The PDK used here is IHP SG13G2 with a modified .lib file: the timing, capacitance and power values were changed, while the .lef, .gds and wire RC files are unchanged. All results below are for the modified .lib, and differ from what the original PDK gives.

==> config.mk <==
export PLATFORM = ihp-sg13g2
export DESIGN_NAME = dac_sample_scheduler
export DESIGN_NICKNAME = d
export VERILOG_FILES = /design/src/rtl/dac_sample_scheduler_pkg.sv /design/src/rtl/dac_sample_scheduler_fifo.sv /design/src/rtl/dac_sample_scheduler.sv
export SDC_FILE = /design/constraint.sdc
export NUM_CORES = 1
export LEC_CHECK = 0
export BUFFER_PORTS_ARGS = -buffer_cell sg13g2_buf_4
export CAP_MARGIN = 40
export CORE_ASPECT_RATIO = 0.5
export CORE_UTILIZATION = 45
export CTS_CLUSTER_SIZE = 5
export DETAILED_ROUTE_END_ITERATION = 10
export GPL_TIMING_DRIVEN = 1
export LIB_FILES = /design/modified/sg13g2_stdcell_typ_1p20V_25C.lib
export PLACE_DENSITY = 0.69
export SYNTH_ARGS = -nofsm -noshare
export SYNTH_HDL_FRONTEND = slang
export SYNTH_SLANG_ARGS = --single-unit
==> constraint.sdc <==
create_clock -name clock -period 1 [get_ports clock]
set_input_delay 0.2 -clock clock [delete_from_list [all_inputs] [get_ports clock]]
set_output_delay 0.2 -clock clock [all_outputs]
set_load 0.02 [all_outputs]
==> src/rtl/dac_sample_scheduler_pkg.sv <==
// Shared constants, state encoding and sample conversion for the DAC sample scheduler.
package dac_sample_scheduler_pkg;

    localparam int         SAMPLE_INTERVAL = 1500;
    localparam int         SAMPLE_W        = 32;
    localparam int         DAC_WORD_W      = 24;
    localparam logic [7:0] DAC_CMD_CH_A    = 8'b00110001;

    typedef enum logic {S_WAIT_PRIME, S_RUN} state_t;

    typedef struct packed {
        logic        clip;
        logic [15:0] word;
    } conv_t;

    // Offset binary is sat + 0x8000 modulo 2^16, which is just the sign bit flipped.
    function automatic conv_t sat16_offset(input logic signed [SAMPLE_W-1:0] x, input int shift);
        logic signed [SAMPLE_W-1:0] s;
        conv_t                      r;
        s      = x >>> shift;
        r.clip = 1'b0;
        r.word = s[15:0] ^ 16'h8000;
        if (s > 32'sd32767) begin
            r.clip = 1'b1;
            r.word = 16'hFFFF;
        end else if (s < -32'sd32768) begin
            r.clip = 1'b1;
            r.word = 16'h0000;
        end
        return r;
    endfunction

endpackage

==> src/rtl/dac_sample_scheduler_fifo.sv <==
// Synchronous FIFO with registered occupancy; head entry is visible combinationally.
// Push while full and pop while empty are ignored.
module dac_sample_scheduler_fifo #(
    parameter int W  = 24,
    parameter int AW = 2
) (
    input  logic         clock,
    input  logic         reset,
    input  logic         i_push,
    input  logic [W-1:0] i_push_dat,
    input  logic         i_pop,
    output logic [W-1:0] o_head_dat,
    output logic [AW:0]  o_count
);
    localparam int DEPTH = 2**AW;

    logic [W-1:0]  r_mem [DEPTH];
    logic [AW-1:0] r_wr;
    logic [AW-1:0] r_rd;
    logic [AW:0]   r_count;
    logic          w_push;
    logic          w_pop;

    assign w_push     = i_push && (r_count != (AW+1)'(DEPTH));
    assign w_pop      = i_pop && (r_count != '0);
    assign o_head_dat = r_mem[r_rd];
    assign o_count    = r_count;

    always_ff @(posedge clock) begin
        if (w_push) begin
            r_mem[r_wr] <= i_push_dat;
        end
    end

    always_ff @(posedge clock) begin
        if (reset) begin
            r_wr    <= '0;
            r_rd    <= '0;
            r_count <= '0;
        end else begin
            if (w_push) begin
                r_wr <= r_wr + 1'b1;
            end
            if (w_pop) begin
                r_rd <= r_rd + 1'b1;
            end
            case ({w_push, w_pop})
                2'b10:   r_count <= r_count + 1'b1;
                2'b01:   r_count <= r_count - 1'b1;
                default: r_count <= r_count;
            endcase
        end
    end

endmodule

==> src/rtl/dac_sample_scheduler.sv <==
// Converts accumulated samples to DAC words, buffers them, and releases one word per sample
// period; an empty FIFO at release time repeats the previous word and flags an underrun.
module dac_sample_scheduler #(
    parameter int         SAMPLE_INTERVAL = dac_sample_scheduler_pkg::SAMPLE_INTERVAL,
    parameter int         SHIFT           = 2,
    parameter int         FIFO_AW         = 2,
    parameter logic [7:0] DAC_CMD         = dac_sample_scheduler_pkg::DAC_CMD_CH_A
) (
    input  logic               clock,
    input  logic               reset,
    input  logic signed [31:0] in_sample,
    input  logic               in_valid,
    output logic               in_ready,
    input  logic               dac_busy,
    output logic [23:0]        dac_data,
    output logic               dac_send,
    output logic [FIFO_AW:0]   fill_level,
    output logic               underrun,
    output logic               clip
);
    import dac_sample_scheduler_pkg::*;

    localparam int DEPTH = 2**FIFO_AW;
    localparam int TW    = $clog2(SAMPLE_INTERVAL + 1);

    logic [TW-1:0]    r_timer;
    state_t           r_state;
    logic             r_pending;
    logic [23:0]      r_last_word;
    logic [23:0]      r_dac_data;
    logic             r_dac_send;
    logic             r_underrun;
    logic             r_clip;

    logic             w_tick;
    logic             w_push;
    conv_t            w_conv;
    logic [23:0]      w_entry;
    logic [23:0]      w_head;
    logic [FIFO_AW:0] w_fill;
    logic             w_empty;
    logic             w_active;
    logic             w_pend;
    logic             w_fire;
    logic             w_pop;

    assign w_tick  = (r_timer == TW'(SAMPLE_INTERVAL - 1));
    assign w_push  = in_valid && in_ready;
    assign w_conv  = sat16_offset(in_sample, SHIFT);
    assign w_entry = {DAC_CMD, w_conv.word};
    assign w_empty = (w_fill == '0);

    // The priming tick counts as a run-state tick so the first word goes out on it.
    assign w_active = (r_state == S_RUN) || (w_tick && !w_empty);
    assign w_pend   = r_pending || (w_tick && w_active);
    assign w_fire   = w_active && w_pend && !dac_busy;
    assign w_pop    = w_fire && !w_empty;

    dac_sample_scheduler_fifo #(
        .W  (24),
        .AW (FIFO_AW)
    ) u_fifo (
        .clock      (clock),
        .reset      (reset),
        .i_push     (w_push),
        .i_push_dat (w_entry),
        .i_pop      (w_pop),
        .o_head_dat (w_head),
        .o_count    (w_fill)
    );

    assign in_ready   = (w_fill != (FIFO_AW+1)'(DEPTH));
    assign fill_level = w_fill;
    assign dac_data   = r_dac_data;
    assign dac_send   = r_dac_send;
    assign underrun   = r_underrun;
    assign clip       = r_clip;

    always_ff @(posedge clock) begin
        if (reset) begin
            r_timer     <= '0;
            r_state     <= S_WAIT_PRIME;
            r_pending   <= 1'b0;
            r_last_word <= '0;
            r_dac_data  <= '0;
            r_dac_send  <= 1'b0;
            r_underrun  <= 1'b0;
            r_clip      <= 1'b0;
        end else begin
            r_timer    <= w_tick ? '0 : r_timer + 1'b1;
            r_clip     <= w_push && w_conv.clip;
            r_dac_send <= 1'b0;
            r_underrun <= 1'b0;
            if (r_state == S_WAIT_PRIME && w_tick && !w_empty) begin
                r_state <= S_RUN;
            end
            if (w_fire) begin
                r_dac_send <= 1'b1;
                r_pending  <= 1'b0;
                if (!w_empty) begin
                    r_dac_data  <= w_head;
                    r_last_word <= w_head;
                end else begin
                    r_dac_data <= r_last_word;
                    r_underrun <= 1'b1;
                end
            end else begin
                // A tick while still pending leaves a single outstanding send.
                r_pending <= w_pend;
            end
        end
    end

endmodule
==> ihp-sg13g2_excerpts/config.mk <==
# Excerpt of ihp-sg13g2/config.mk
# A value set with ?= is a default, which the design's own settings replace.
export DONT_USE_CELLS += \
sg13g2_lgcp_1 \
sg13g2_sighold \
sg13g2_slgcp_1 \
sg13g2_dfrbp_2
export CORE_MARGIN ?= 17.5
export PLACE_DENSITY ?= 0.65
export MIN_ROUTING_LAYER    ?= Metal2
export MAX_ROUTING_LAYER    ?= Metal5
==> ihp-sg13g2_excerpts/tech.lef <==
# Excerpt of ihp-sg13g2/lef/sg13g2_tech.lef
LAYER Metal2
  TYPE ROUTING ;
  DIRECTION VERTICAL ;
  PITCH 0.48 ;
  WIDTH 0.20 ;
END Metal2
LAYER Metal3
  TYPE ROUTING ;
  DIRECTION HORIZONTAL ;
  PITCH 0.42 ;
  WIDTH 0.20 ;
END Metal3
LAYER Metal4
  TYPE ROUTING ;
  DIRECTION VERTICAL ;
  PITCH 0.48 ;
  WIDTH 0.20 ;
END Metal4
LAYER Metal5
  TYPE ROUTING ;
  DIRECTION HORIZONTAL ;
  PITCH 0.42 ;
  WIDTH 0.20 ;
END Metal5
# Excerpt of ihp-sg13g2/lef/sg13g2_stdcell.lef
SITE CoreSite
  CLASS CORE ;
  SIZE 0.48 BY 3.78 ;
END CoreSite
==> ihp-sg13g2_excerpts/setRC.tcl <==
# Excerpt of ihp-sg13g2/setRC.tcl
# kohm/um and pF/um, for estimates until the routed wires are extracted.
set_layer_rc -layer Metal2 -resistance 2.53519E-03 -capacitance 1.69121E-04
set_layer_rc -layer Metal3 -resistance 1.54329E-03 -capacitance 1.82832E-04
set_layer_rc -layer Metal4 -resistance 6.31424E-04 -capacitance 1.66454E-04
set_layer_rc -layer Metal5 -resistance 6.84051E-04 -capacitance 8.57431E-05
set_wire_rc -signal -resistance 2.07259E-03 -capacitance 1.73072E-04
set_wire_rc -clock -resistance 2.48603E-03 -capacitance 1.44812E-04
==> ihp-sg13g2_excerpts/modified/cells.lib <==
/* modified .lib: these are not the original PDK's values */
/* Excerpt of the modified library that the flow read. Cells: for some kinds of gate, the type with
   the most total area after synthesis of run 1. Some cells of the worst setup path after synthesis
   of run 1 are included. Delay tables are given for some arcs of that path, cut to the rows and
   columns near its slews and loads. Of an arc's conditions, only those that set its delay on the
   path are kept. Further tables are examples, with their first few index points only. Other cells,
   attributes and tables are omitted. */
/* /design/modified/sg13g2_stdcell_typ_1p20V_25C.lib (modified) */
library (sg13g2_stdcell_typ_1p20V_25C) {
  delay_model : table_lookup;
  capacitive_load_unit (1,pf);
  leakage_power_unit : "1pW";
  time_unit : "1ns";
  voltage_unit : "1V";
  nom_voltage : 1.2;
  power_lut_template (POWER_7x7ds1) {
    variable_1 : input_transition_time;
    variable_2 : total_output_net_capacitance;
  }
  lu_table_template (TIMING_DELAY_7x7ds1) {
    variable_1 : input_net_transition;
    variable_2 : total_output_net_capacitance;
  }
  power_lut_template (passive_POWER_7x1ds1) {
    variable_1 : input_transition_time;
  }
  cell (sg13g2_a21oi_1) {
    area : 9.072;
    cell_leakage_power : 133.938;
    pin (Y) {
      direction : "output";
      function : "!((A1*A2)+B1)";
      timing () {
        related_pin : "A1";
        timing_sense : negative_unate;
        timing_type : combinational;
        cell_rise (TIMING_DELAY_7x7ds1) {
          index_1 ("0.0186, 0.0966");
          index_2 ("0.001, 0.0234");
          values ( \
            "0.0267388, 0.101861", \
            "0.0414092, 0.120362" \
          );
        }
      }
    }
    pin (A1) {
      direction : "input";
      capacitance : 0.00313448;
      rise_capacitance : 0.00310536;
      fall_capacitance : 0.0031636;
    }
    pin (A2) {
      direction : "input";
      capacitance : 0.00317147;
      rise_capacitance : 0.00321965;
      fall_capacitance : 0.00312329;
    }
    pin (B1) {
      direction : "input";
      capacitance : 0.00299342;
      rise_capacitance : 0.00306675;
      fall_capacitance : 0.0029201;
    }
  }
  cell (sg13g2_and2_1) {
    area : 9.072;
    cell_leakage_power : 82.566;
    pin (X) {
      direction : "output";
      function : "(A*B)";
      timing () {
        related_pin : "A";
        timing_sense : positive_unate;
        timing_type : combinational;
        cell_rise (TIMING_DELAY_7x7ds1) {
          index_1 ("0.0186, 0.0966");
          index_2 ("0.001, 0.0234, 0.039");
          values ( \
            "0.0450823, 0.0918558, 0.121574", \
            "0.0669713, 0.114407, 0.144073" \
          );
        }
      }
    }
    pin (A) {
      direction : "input";
      capacitance : 0.00371214;
      rise_capacitance : 0.00371478;
      fall_capacitance : 0.00370948;
    }
    pin (B) {
      direction : "input";
      capacitance : 0.00370274;
      rise_capacitance : 0.00378067;
      fall_capacitance : 0.0036248;
    }
  }
  cell (sg13g2_buf_2) {
    area : 9.072;
    cell_leakage_power : 205.146;
    pin (X) {
      direction : "output";
      function : "A";
      timing () {
        related_pin : "A";
        timing_sense : positive_unate;
        timing_type : combinational;
        cell_rise (TIMING_DELAY_7x7ds1) {
          index_1 ("0.0186, 0.0966, 0.174");
          index_2 ("0.001, 0.0468");
          values ( \
            "0.0358837, 0.0807693", \
            "0.0598454, 0.105423", \
            "0.0753491, 0.121875" \
          );
        }
      }
    }
    pin (A) {
      direction : "input";
      capacitance : 0.0031693;
      rise_capacitance : 0.00322223;
      fall_capacitance : 0.00311638;
    }
  }
  cell (sg13g2_dfrbpq_1) {
    area : 48.9888;
    cell_leakage_power : 536.042;
    pin (Q) {
      direction : "output";
      function : "IQ";
      timing () {
        related_pin : "CLK";
        timing_sense : non_unate;
        timing_type : rising_edge;
        cell_rise (TIMING_DELAY_7x7ds1) {
          index_1 ("0.0186, 0.0966");
          index_2 ("0.0234, 0.039");
          values ( \
            "0.163951, 0.196005", \
            "0.192179, 0.224319" \
          );
        }
      }
    }
    pin (CLK) {
      direction : "input";
      capacitance : 0.00371137;
      rise_capacitance : 0.00397893;
      fall_capacitance : 0.00339922;
      internal_power () {
        rise_power (passive_POWER_7x1ds1) {
          index_1 ("0.0186, 0.0966");
          values ( \
            "0.0082851, 0.00799537" \
          );
        }
      }
    }
    pin (D) {
      direction : "input";
      capacitance : 0.00190229;
      rise_capacitance : 0.00188877;
      fall_capacitance : 0.00191582;
    }
    pin (RESET_B) {
      direction : "input";
      capacitance : 0.00681612;
      rise_capacitance : 0.00682943;
      fall_capacitance : 0.00680503;
    }
    ff (IQ,IQN) {
      clear : "RESET_B'";
      clocked_on : "CLK";
      next_state : "D";
    }
  }
  cell (sg13g2_inv_1) {
    area : 5.4432;
    cell_leakage_power : 73.0837;
    pin (Y) {
      direction : "output";
      function : "!(A)";
      timing () {
        related_pin : "A";
        timing_sense : negative_unate;
        timing_type : combinational;
        cell_rise (TIMING_DELAY_7x7ds1) {
          index_1 ("0.0186, 0.0966, 0.174");
          index_2 ("0.001, 0.0234, 0.039");
          values ( \
            "0.0113106, 0.0466933, 0.0704754", \
            "0.0219084, 0.0700585, 0.0947881", \
            "0.0272026, 0.0885665, 0.11618" \
          );
        }
      }
    }
    pin (A) {
      direction : "input";
      capacitance : 0.00364166;
      rise_capacitance : 0.00370738;
      fall_capacitance : 0.00357595;
    }
  }
  cell (sg13g2_mux4_1) {
    area : 38.1024;
    cell_leakage_power : 274.335;
    pin (X) {
      direction : "output";
      function : "(A0*(!S0*!S1))+(A1*(S0*!S1))+(A2*(!S0*S1))+(A3*(S0*S1))";
      timing () {
        related_pin : "A0";
        timing_sense : positive_unate;
        timing_type : combinational;
        cell_rise (TIMING_DELAY_7x7ds1) {
          index_1 ("0.0186, 0.0966, 0.174");
          index_2 ("0.001, 0.0234, 0.039");
          values ( \
            "0.10587, 0.167225, 0.201849", \
            "0.131243, 0.192703, 0.22734", \
            "0.152462, 0.214651, 0.249305" \
          );
        }
      }
    }
    pin (A0) {
      direction : "input";
      capacitance : 0.00400666;
      rise_capacitance : 0.00406927;
      fall_capacitance : 0.00394404;
    }
    pin (A1) {
      direction : "input";
      capacitance : 0.00397403;
      rise_capacitance : 0.00403279;
      fall_capacitance : 0.00391527;
    }
    pin (A2) {
      direction : "input";
      capacitance : 0.00400471;
      rise_capacitance : 0.00406483;
      fall_capacitance : 0.00394459;
    }
    pin (A3) {
      direction : "input";
      capacitance : 0.00409365;
      rise_capacitance : 0.00415208;
      fall_capacitance : 0.0040352;
    }
    pin (S0) {
      direction : "input";
      capacitance : 0.0118782;
      rise_capacitance : 0.0141562;
      fall_capacitance : 0.00960034;
    }
    pin (S1) {
      direction : "input";
      capacitance : 0.00722599;
      rise_capacitance : 0.00730555;
      fall_capacitance : 0.00714643;
    }
  }
  cell (sg13g2_nand2_1) {
    area : 7.2576;
    cell_leakage_power : 47.9349;
    pin (Y) {
      direction : "output";
      function : "!(A*B)";
      internal_power () {
        related_pin : "B";
        rise_power (POWER_7x7ds1) {
          index_1 ("0.0186, 0.0966");
          index_2 ("0.001, 0.0234");
          values ( \
            "0.00166879, 0.00179501", \
            "0.00153828, 0.00167855" \
          );
        }
      }
    }
    pin (A) {
      direction : "input";
      capacitance : 0.00392486;
      rise_capacitance : 0.00398159;
      fall_capacitance : 0.00386814;
    }
    pin (B) {
      direction : "input";
      capacitance : 0.00405024;
      rise_capacitance : 0.0042106;
      fall_capacitance : 0.00388987;
    }
  }
  cell (sg13g2_nand3_1) {
    area : 9.072;
    pin (Y) {
      direction : "output";
      function : "!(A*B*C)";
      timing () {
        related_pin : "B";
        timing_sense : negative_unate;
        timing_type : combinational;
        cell_fall (TIMING_DELAY_7x7ds1) {
          index_1 ("0.0186, 0.0966");
          index_2 ("0.001, 0.0234");
          values ( \
            "0.0405192, 0.143369", \
            "0.0602687, 0.169529" \
          );
        }
      }
    }
    pin (A) {
      direction : "input";
      capacitance : 0.00391649;
      rise_capacitance : 0.00396541;
      fall_capacitance : 0.00386757;
    }
    pin (B) {
      direction : "input";
      capacitance : 0.00409291;
      rise_capacitance : 0.00423628;
      fall_capacitance : 0.00394954;
    }
    pin (C) {
      direction : "input";
      capacitance : 0.00405167;
      rise_capacitance : 0.00421634;
      fall_capacitance : 0.003887;
    }
  }
  cell (sg13g2_nand4_1) {
    area : 10.8864;
    pin (Y) {
      direction : "output";
      function : "!(A*B*C*D)";
      timing () {
        related_pin : "D";
        timing_sense : negative_unate;
        timing_type : combinational;
        cell_fall (TIMING_DELAY_7x7ds1) {
          index_1 ("0.0186, 0.0966, 0.174");
          index_2 ("0.001, 0.0234");
          values ( \
            "0.0630468, 0.198276", \
            "0.0826834, 0.220389", \
            "0.09614, 0.238211" \
          );
        }
      }
    }
    pin (A) {
      direction : "input";
      capacitance : 0.0039046;
      rise_capacitance : 0.00394736;
      fall_capacitance : 0.00386183;
    }
    pin (B) {
      direction : "input";
      capacitance : 0.00409406;
      rise_capacitance : 0.00422549;
      fall_capacitance : 0.00396262;
    }
    pin (C) {
      direction : "input";
      capacitance : 0.00411954;
      rise_capacitance : 0.00426825;
      fall_capacitance : 0.00397082;
    }
    pin (D) {
      direction : "input";
      capacitance : 0.0040791;
      rise_capacitance : 0.00424493;
      fall_capacitance : 0.00391329;
    }
  }
  cell (sg13g2_nor2_1) {
    area : 7.2576;
    cell_leakage_power : 92.8743;
    pin (Y) {
      direction : "output";
      function : "!(A+B)";
    }
    pin (A) {
      direction : "input";
      capacitance : 0.00416573;
      rise_capacitance : 0.00412669;
      fall_capacitance : 0.00420478;
    }
    pin (B) {
      direction : "input";
      capacitance : 0.00399911;
      rise_capacitance : 0.00410009;
      fall_capacitance : 0.00389812;
    }
  }
  cell (sg13g2_nor2_2) {
    area : 10.8864;
    pin (Y) {
      direction : "output";
      function : "!(A+B)";
      timing () {
        related_pin : "B";
        timing_sense : negative_unate;
        timing_type : combinational;
        cell_rise (TIMING_DELAY_7x7ds1) {
          index_1 ("0.0186, 0.0966");
          index_2 ("0.001, 0.0234");
          values ( \
            "0.0183259, 0.0585971", \
            "0.0304351, 0.0786128" \
          );
        }
      }
    }
    pin (A) {
      direction : "input";
      capacitance : 0.00795055;
      rise_capacitance : 0.00788791;
      fall_capacitance : 0.00801318;
    }
    pin (B) {
      direction : "input";
      capacitance : 0.00767792;
      rise_capacitance : 0.00787903;
      fall_capacitance : 0.00747679;
    }
  }
  cell (sg13g2_nor3_2) {
    area : 16.3296;
    pin (Y) {
      direction : "output";
      function : "!(A+B+C)";
      timing () {
        related_pin : "B";
        timing_sense : negative_unate;
        timing_type : combinational;
        cell_rise (TIMING_DELAY_7x7ds1) {
          index_1 ("0.0966, 0.174");
          index_2 ("0.001, 0.0468, 0.078");
          values ( \
            "0.0526537, 0.176108, 0.257405", \
            "0.0612449, 0.191558, 0.273011" \
          );
        }
      }
    }
    pin (A) {
      direction : "input";
      capacitance : 0.00789078;
      rise_capacitance : 0.00780066;
      fall_capacitance : 0.00798089;
    }
    pin (B) {
      direction : "input";
      capacitance : 0.00787997;
      rise_capacitance : 0.00787771;
      fall_capacitance : 0.00788221;
    }
    pin (C) {
      direction : "input";
      capacitance : 0.00763343;
      rise_capacitance : 0.00786812;
      fall_capacitance : 0.00739874;
    }
  }
  cell (sg13g2_o21ai_1) {
    area : 9.072;
    cell_leakage_power : 105.111;
    pin (Y) {
      direction : "output";
      function : "!((A1+A2)*B1)";
      timing () {
        related_pin : "A1";
        timing_sense : negative_unate;
        timing_type : combinational;
        cell_rise (TIMING_DELAY_7x7ds1) {
          index_1 ("0.0186, 0.0966, 0.174");
          index_2 ("0.001, 0.0234, 0.039");
          values ( \
            "0.0427786, 0.143121, 0.21183", \
            "0.0610229, 0.16386, 0.23275", \
            "0.0728858, 0.18161, 0.250751" \
          );
        }
      }
      internal_power () {
        related_pin : "B1";
        rise_power (POWER_7x7ds1) {
          index_1 ("0.0186, 0.0966");
          index_2 ("0.001, 0.0234");
          values ( \
            "0.0009839, 0.00128227", \
            "0.000894797, 0.00114514" \
          );
        }
      }
    }
    pin (A1) {
      direction : "input";
      capacitance : 0.00421444;
      rise_capacitance : 0.00433023;
      fall_capacitance : 0.00409865;
    }
    pin (A2) {
      direction : "input";
      capacitance : 0.00417575;
      rise_capacitance : 0.00440942;
      fall_capacitance : 0.00394207;
    }
    pin (B1) {
      direction : "input";
      capacitance : 0.00401204;
      rise_capacitance : 0.00412453;
      fall_capacitance : 0.00389955;
    }
  }
  cell (sg13g2_or2_1) {
    area : 9.072;
    cell_leakage_power : 134.427;
    pin (X) {
      direction : "output";
      function : "(A+B)";
      timing () {
        related_pin : "A";
        timing_sense : positive_unate;
        timing_type : combinational;
        cell_rise (TIMING_DELAY_7x7ds1) {
          index_1 ("0.0186, 0.0966");
          index_2 ("0.001, 0.0234, 0.039");
          values ( \
            "0.032129, 0.0697344, 0.0944912", \
            "0.0533123, 0.091216, 0.116003" \
          );
        }
      }
    }
    pin (A) {
      direction : "input";
      capacitance : 0.00353031;
      rise_capacitance : 0.0035168;
      fall_capacitance : 0.00354381;
    }
    pin (B) {
      direction : "input";
      capacitance : 0.00328488;
      rise_capacitance : 0.00335901;
      fall_capacitance : 0.00321074;
    }
  }
  cell (sg13g2_tiehi) {
    area : 7.2576;
    cell_leakage_power : 65.034;
    pin (L_HI) {
      direction : "output";
      function : "1";
    }
  }
  cell (sg13g2_xnor2_1) {
    area : 14.5152;
    cell_leakage_power : 241.511;
    pin (Y) {
      direction : "output";
      function : "!(A^B)";
    }
    pin (A) {
      direction : "input";
      capacitance : 0.00562179;
      rise_capacitance : 0.00565498;
      fall_capacitance : 0.0055886;
    }
    pin (B) {
      direction : "input";
      capacitance : 0.00508831;
      rise_capacitance : 0.00510961;
      fall_capacitance : 0.00506701;
    }
  }
  cell (sg13g2_xor2_1) {
    area : 14.5152;
    pin (X) {
      direction : "output";
      function : "(A^B)";
      timing () {
        related_pin : "B";
        timing_sense : positive_unate;
        timing_type : combinational;
        when : "!A";
        cell_fall (TIMING_DELAY_7x7ds1) {
          index_1 ("0.0186, 0.0966, 0.174");
          index_2 ("0.001, 0.0234");
          values ( \
            "0.0809645, 0.141876", \
            "0.112178, 0.174534", \
            "0.133433, 0.197358" \
          );
        }
      }
    }
    pin (A) {
      direction : "input";
      capacitance : 0.00574527;
      rise_capacitance : 0.00581365;
      fall_capacitance : 0.00567688;
    }
    pin (B) {
      direction : "input";
      capacitance : 0.00513561;
      rise_capacitance : 0.00521677;
      fall_capacitance : 0.00505445;
    }
  }
}
Results with the modified .lib:
# Use of the excerpt's cells after synthesis of run 1

Instances and area:

| cell             | number | area (sq um) |
|---|---|---|
| dfrbpq_1         | 104    | 5094.8 |
| nand2_1          | 92     | 667.7 |
| o21ai_1          | 69     | 626.0 |
| mux4_1           | 16     | 609.6 |
| a21oi_1          | 38     | 344.7 |
| buf_2            | 20     | 181.4 |
| nor2_1           | 19     | 137.9 |
| xnor2_1          | 8      | 116.1 |
| xor2_1           | 6      | 87.1 |
| nand4_1          | 7      | 76.2 |
| inv_1            | 9      | 49.0 |
| nand3_1          | 5      | 45.4 |
| and2_1           | 3      | 27.2 |
| or2_1            | 3      | 27.2 |
| nor3_2           | 1      | 16.3 |
| nor2_2           | 1      | 10.9 |
| tiehi            | 1      | 7.3 |
| other types (15) | 62     | 676.8 |
| all cells        | 464    | 8801.7 |

# Worst setup path after synthesis of run 1, arc by arc

OpenSTA, ideal clock, no wires.

Kind: register to register
Clock arrival at the launching flip-flop: 0.0000 ns

Arcs:

| cell     | pins     | edges        | input slew (ns) | output load (pF) | cell delay (ns) |
|---|---|---|---|---|---|
| dfrbpq_1 | CLK -> Q | rise -> rise | 0.0000          | 0.0261           | 0.1628 |
| nand3_1  | B -> Y   | rise -> fall | 0.0844          | 0.0210           | 0.1540 |
| nor3_2   | B -> Y   | fall -> rise | 0.1481          | 0.0178           | 0.1054 |
| nand4_1  | D -> Y   | rise -> fall | 0.0921          | 0.0050           | 0.1064 |
| xor2_1   | B -> X   | fall -> fall | 0.0736          | 0.0075           | 0.1209 |
| nor2_2   | B -> Y   | fall -> rise | 0.0716          | 0.0019           | 0.0284 |

Arrival time: 0.6780 ns
Required time: 0.9140 ns
Setup slack: 0.2360 ns

Results with the modified .lib:
==> results of run 1 <==
## cells in the mapped netlist, drive strengths merged
master	count
a221oi	2
mux4	16
nand2	92
nand2b	21
a21o	1
and2	3
dfrbpq	104
o21ai	69
nor3	2
nor2b	4
a21oi	38
nor2	20
xnor2	8
nand3b	3
or2	3
buf	39
xor2	6
nand4	7
nand3	5
mux2	4
or3	1
tielo	1
inv	9
tiehi	1
nor4	5
## cell usage in the layout, fill, tap and decap left out, drive strengths merged
master and count:
nand2 92, or3 1, tiehi 104, mux2 4, nor3 2, dfrbpq 104
and2 3, nor2 20, nand4 7, mux4 16, xor2 6, inv 17
a221oi 2, buf 128, nand3b 3, tielo 5, o21ai 69, nand3 5
a21oi 38, nor2b 4, a21o 1, or2 3, xnor2 8, nor4 5
nand2b 21
## critical path, delay by kind of cell (launching register included)
family / cells / cell delay (ps)
AOI/OAI and AO/OA: 2 / 180
xor gates and xnor gates: 1 / 110
buffers and inverters: 2 / 170
DFF: 1 / 180
and+or+nand+nor: 2 / 140
## flip-flops by register name, indices dropped and copies added (netlist names)
signal and count:
u_fifo.r_mem 64, dac_data 17, r_timer 11, u_fifo.o_count 3, u_fifo.r_rd 2, u_fifo.r_wr 2
clip 1, dac_send 1, r_pending 1, r_state 1, underrun 1
## power groups by stage
| stage | clock network (mW) | registers (mW) | logic, mW |
|---|---|---|---|
| after floorplan | 0 | 5.37 | 0.613 |
| after global placement | 0 | 5.44 | 0.822 |
| after detailed placement | 0 | 5.47 | 0.862 |
| after CTS | 3.17 | 5.45 | 0.870 |
| after global routing | 3.31 | 5.51 | 1.01 |
| final | 3.11 | 5.44 | 0.878 |
## per-stage QoR
stage	area [um2]	total power, mW	hold slack (ps)	utilization	worst slack, ps
floorplan	9578	5.985	195.5	-	236.0
global placement	10480	6.265	201.5	0.5622	54.05
CTS	11270	9.486	86.79	0.6048	74.67
detailed placement	10480	6.334	204.4	0.5622	23.98
finish	11290	9.425	104.3	0.6055	130.6
global route	11290	9.837	86.50	0.6055	63.06
## cell type report
type,instances,area share
Sequential cell,104,0.4513
Multi-Input combinational cell,310,0.2891
Timing Repair Buffer,111,0.1149
Tie cell,109,0.07007
Clock buffer,17,0.06638
Inverter,9,0.004339
Clock inverter,8,0.003857
## worst min-delay path by stage
stage	to
6_report	dac_data[20]$_SDFFE_PP0P_
5_1_grt	u_fifo.r_mem[2][15]$_DFFE_PP_
4_1_cts	u_fifo.o_count[2]$_SDFFE_PP0P_
3_5_place_dp	u_fifo.r_mem[2][0]$_DFFE_PP_
3_3_place_gp	u_fifo.r_mem[2][8]$_DFFE_PP_
2_1_floorplan	u_fifo.r_mem[1][0]$_DFFE_PP_
## kinds of logic after synthesis
group / count (synthesis)
muxes: 20
buffers and inverters: 48
and+or+nand+nor: 166
DFF: 104
other: 2
AOI/OAI and AO/OA: 110
xor gates and xnor gates: 14
## routing by layer
metal   GRT usage  up-vias  share of wire  wire, um
Metal4          0        0          0.012       176
Metal1          -     1970              -         -
Metal2     0.1614     1555           0.52      7851
Metal5          0        -              0         0
Metal3     0.1145       39           0.47      7146
==> metrics, run 1 <==
Slowest cell on crit path sg13g2_dfrbpq_1; tapcell count 0; critical path launch point type register; WL/cell approximately 23 um; worst-margin pin slew roughly 190 ps; Avg Vias per Cell 5.335; remaining routing DRC violations 0; CORE AREA between 0.015 and 0.02 mm2; Max Cap Viol 0; CTS clk-pin slew, worst paths roughly 20 ps; gp weighted congestion 0.5301; Die Area a little over 0.03 mm2; syn avg cell area ~19 um2; # Post-CTS Setup Buffers 0; number of unique standard cell types used by synthesis 32; proportion of power drawn by combinational gates 0.093; power share of the sequential group 0.577; total via count in the routed design ~3,600; post-synthesis to final-layout area growth 28.26%; total of flip-flops plus latches after synthesis approximately 100; DR pass1 iterations 4; capturing element type of the critical path register; clock buffer depth 2; Final Critical Period 869.4 ps; synthesis warning total 2; Psw around 2.4 mW; maximum fanout encountered on the critical timing path 7; Hold Path Stages 2; Max rail drop VDD ~13 mV; startpoint of the lowest-slack register-to-register path r_timer[3]$_SDFF_PP0_; power density normalized to cell area 834.9 mW/mm2; result of the run complete, but fails checks; non-filler instance count after layout approximately 670; complex-gate fraction of the synthesized area 0.1150; number of buffers created by CTS 17; switching power as a share of total power 0.2562; worst reg2reg setup slack roughly 130 ps; unrepaired setup endpoints after global routing false; IO Count 67; area used by sequential logic in the layout about 0.0051 mm2; worst clock skew between 10 and 15 ps; final period utilization 0.8694; PortBufs 59; required time of the critical path ~1100 ps; total instance count after detailed placement 642; maximum number of pins on one net before global-route repair 17; parity-gate share of the synthesized area counting xor and xnor cells 0.02309; number of max-fanout violations in the final report 1; slowest cell delay on critical path 180 ps; synth top area cells sg13g2_dfrbpq_1 58%, sg13g2_nand2_1 7.6%, sg13g2_o21ai_1 7.1%, sg13g2_mux4_1 6.9%, sg13g2_a21oi_1 3.9%; # hold bufs at CTS 0; arrival time worst endpoint ~1000 ps; worst slew slack as a fraction of its limit 0.9252; library cell with the largest summed area after synthesis sg13g2_dfrbpq_1; cells along the critical path nand4_1 > a221oi_1 > o21ai_1 > buf_2 > buf_1 > xnor2_1 > nor2_1; failing checks max-fanout violations; Die X between 200 and 250 um; number of nets in the layout 698; Hold Crit Start reset; area of the multi-input gates approximately 0.0033 mm2; final-report setup violation count 0; ANT cells 0; HPWL after DPL about 12,000 um; number of instances in the synthesized netlist around 460; Overflow after GRT 0; Final TNS setup 0 ps; number of cell instances on the worst register-to-register path 7; # rows 25; die height 133.9 um; share of synthesized area spent on multiplexers 0.07751; number of antenna-violating nets in the routed design 0; CTS tree built; First DRT Iteration DRCs 210; basic-gate share of the synthesized area counting and, or, nand and nor cells 0.1552; number of slew-limit violations in the final report 0; Hold Fails Final Rpt 0; final-layout fill cell count 980; part of the Yosys area used for sequential elements 0.5788; root buffer selected by CTS sg13g2_buf_8; Yosys top cell area share 0.5788; TritonCTS Sinks roughly 100; critical path startpoint r_timer[3]$_SDFF_PP0_; Resized Gates After CTS 0; leakage ~570 nW; Setup Crit Path Kind reg -> reg; Critical Path Sink u_fifo.r_rd[0]$_SDFFE_PP0P_; overall fraction of global-route tracks in use 0.06759; initial standard-cell utilization of the core 0.4721; worst flop-to-flop path endpoint u_fifo.r_rd[0]$_SDFFE_PP0P_; Post-Synthesis Cell Area 0.008802 mm2; proportion of power drawn by the clock network 0.330; share of layout cells above drive strength 1 0.1452; Worst-Skew Late Latency around 200 ps; worst min-delay path category in -> reg; via count of the first global-routing pass roughly 3,700; initial antenna violation count 0; total routed wirelength approximately 15,000 um; dominant combinational cell family by area after synthesis simple AND/OR/NAND/NOR gates; Max Freq between 1000 and 1500 MHz; global-route wire length before repair about 24,000 um; maximum level of the CTS H-tree 4; Int Power ~7.0 mW
(Power assumes the default switching activity.)
==> run 2: changes to the inputs <==
==> constraint.sdc (replaced) <==
create_clock -name clock -period 0.87 [get_ports clock]
set_input_delay 0.174 -clock clock [delete_from_list [all_inputs] [get_ports clock]]
set_output_delay 0.174 -clock clock [all_outputs]
set_load 0.02 [all_outputs]
Results with the modified .lib:
==> run 2 against run 1 <==
Net effect:
- the flow still finishes with violations (max-fanout violations)
- first-iteration DRC count shrank 39%
- flip-flop and latch count stayed put
- via count fell by 0.14%
- worst setup slack got worse by 68 ps
- power is 15% higher
- design area rose by 1.0%
- die area unchanged
- critical path type unchanged
- largest power group unchanged
- highest routed layer unchanged
==> metrics, run 2 (synthesis results as in run 1) <==
ANT cells 0 (unchanged); arrival time worst endpoint 910 ps (-70 ps); via count of the first global-routing pass 3,792 (+1.7%); startpoint of the lowest-slack register-to-register path r_timer[9]$_SDFF_PP0_; Hold Path Stages 2 (unchanged); IO Count 67 (unchanged); worst reg2reg setup slack 60 ps (-70 ps); final-report setup violation count 0 (unchanged); DR pass1 iterations 4 (unchanged); total via count in the routed design 3,559 (-0.14%); number of max-fanout violations in the final report 1 (unchanged); Setup Crit Path Kind reg -> reg; total length of routed Metal4 wires 80 um (-55%); critical path startpoint r_timer[9]$_SDFF_PP0_; number of nets in the layout 707 (+1.3%); final-layout fill cell count 943 (-3.8%); share of layout cells above drive strength 1 0.1551 (+0.009886); most common cell after layout, fill and taps aside sg13g2_tiehi; Die X 232.8 um (unchanged); Overflow after GRT 0 (unchanged); Metal2 layer wirelength in the final routing 7663 um (-2.4%); number of slew-limit violations in the final report 0 (unchanged); capturing element type of the critical path register; # hold bufs at CTS 0 (unchanged); worst-margin pin slew 189.8 ps (+2.261 ps); clock buffer depth 2 (unchanged); maximum level of the CTS H-tree 4 (unchanged); leakage 577.1 nW (+0.63%); Avg Vias per Cell 5.257 (-1.5%); required time of the critical path 980 ps (-130 ps); global-route wire length before repair 23,620 um (-1.7%); number of buffers created by CTS 17 (unchanged); register with the most flip-flops u_fifo.r_mem; gp weighted congestion 0.5296 (about the same); Worst-Skew Late Latency 200 ps (about the same); CTS clk-pin slew, worst paths 20 ps (about the same); total routed wirelength 14,740 um (-2.9%); die height 133.9 um (unchanged); area of the multi-input gates 0.003268 mm2 (+0.11%); worst clock skew 6.278 ps (-5.470 ps); power density normalized to cell area 948.8 mW/mm2 (+14%); number of cell instances on the worst register-to-register path 7 (unchanged); maximum number of pins on one net before global-route repair 17 (unchanged); # rows 25 (unchanged); Final Critical Period 807.3 ps (-62.12 ps); flip-flop count of the largest register, all copies and words added 64 (unchanged); switching power as a share of total power 0.2543 (-0.001942); overall fraction of global-route tracks in use 0.06562 (-0.001969); root buffer selected by CTS sg13g2_buf_8; proportion of power drawn by combinational gates 0.094 (about the same); PnR worst setup slack 62.69 ps (-67.88 ps); initial standard-cell utilization of the core 0.4721 (unchanged); Psw 2.752 mW (+14%); Max Freq 1239 MHz (+7.7%); initial antenna violation count 0 (unchanged); non-filler instance count after layout 677 (+1.3%); Setup WS pre-CTS 18.26 ps (-5.720 ps); Max Cap Viol 0 (unchanged); total instance count after detailed placement 651 (+1.4%); proportion of power drawn by the clock network 0.328 (-0.002); failing checks max-fanout violations; number of antenna-violating nets in the routed design 0 (unchanged); Max rail drop VDD 26.19 mV (+110%); post-synthesis to final-layout area growth 29.58%; worst slew slack as a fraction of its limit 0.9243 (about the same); Metal3 WL post-DR 6996 um (-2.1%); tapcell count 0 (unchanged); result of the run complete, but fails checks; WL/cell 21.77 um (-4.2%); worst min-delay path category in -> reg; CTS tree built; Die Area 0.03117 mm2 (unchanged); First DRT Iteration DRCs 129 (-39%); Int Power 8.069 mW (+15%); TritonCTS Sinks 104 (unchanged); HPWL after DPL 11,580 um (-3.2%); PortBufs 59 (unchanged); critical path launch point type register; Hold Fails Final Rpt 0 (unchanged); Hold Crit Start reset; CORE AREA 0.01864 mm2 (unchanged); area used by sequential logic in the layout 0.005097 mm2 (about the same); final period utilization 0.9279 (+0.05851); remaining routing DRC violations 0 (unchanged); power share of the sequential group 0.577 (about the same); maximum fanout encountered on the critical timing path 6 (-1); most frequent cells in the layout 104 x sg13g2_tiehi, 103 x sg13g2_dfrbpq_1, 92 x sg13g2_nand2_1; Final TNS setup 0 ps (unchanged)
## run 2: metal layers
layer   up-vias  global-route usage  part of all wire
Metal5        -                   0                 0
Metal4        0                   0            0.0054
Metal1     1994                   -                 -
Metal3       14              0.1146              0.47
Metal2     1551              0.1521              0.52
## run 2: critical path, stage by stage, from the launching register on
cell,delay [ps]
sg13g2_dfrbpq_1,140
sg13g2_nand2b_1,80
sg13g2_nor4_2,120
sg13g2_o21ai_1,100
sg13g2_buf_4,80
sg13g2_buf_1,80
sg13g2_nand2b_1,80
sg13g2_a21oi_1,40
## run 2: power by group through the flow
stage                     registers [mW]  clock network [mW]  logic (mW)
final                               6.25                3.55        1.02
after global routing                6.32                3.78        1.18
after global placement              6.25                   0       0.970
after detailed placement            6.28                   0        1.01
after CTS                           6.25                3.63        1.02
after floorplan                     6.17                   0       0.705
## run 2: path summary, 6_finish.rpt
path,endpoint
setup reg to reg,dac_data[11]$_SDFFE_PP0P_
hold / removal,u_fifo.o_count[2]$_SDFFE_PP0P_
setup / recovery,dac_data[11]$_SDFFE_PP0P_
hold reg to reg,u_fifo.r_mem[2][9]$_DFFE_PP_
## run 2: final cells by class
class                      count  share of cell area
sequential                   104              0.4469
multi-input combinational    310              0.2865
timing repair buffer         120              0.1234
tie                          109             0.06936
clock buffer                  17             0.06570
inverter                       9            0.004295
clock inverter                 8            0.003818
## run 2: through the flow
stage          total power [mW]  area, um2  hold slack [ps]  utilization
2_1_floorplan             6.879       9578            195.5            -
4_1_cts                   10.91      11390            61.12       0.6110
6_report                  10.82      11410            77.49       0.6118
3_3_place_gp              7.222      10600            201.6       0.5685
5_1_grt                   11.28      11410            57.75       0.6118
3_5_place_dp              7.290      10600            205.1       0.5685
## run 2: what timing repair did
item	4_1_cts	5_1_grt
setup endpoints to repair	0	12
endpoints found under the hold margin	0	0
setup buffers	0	1
resized for setup	0	3
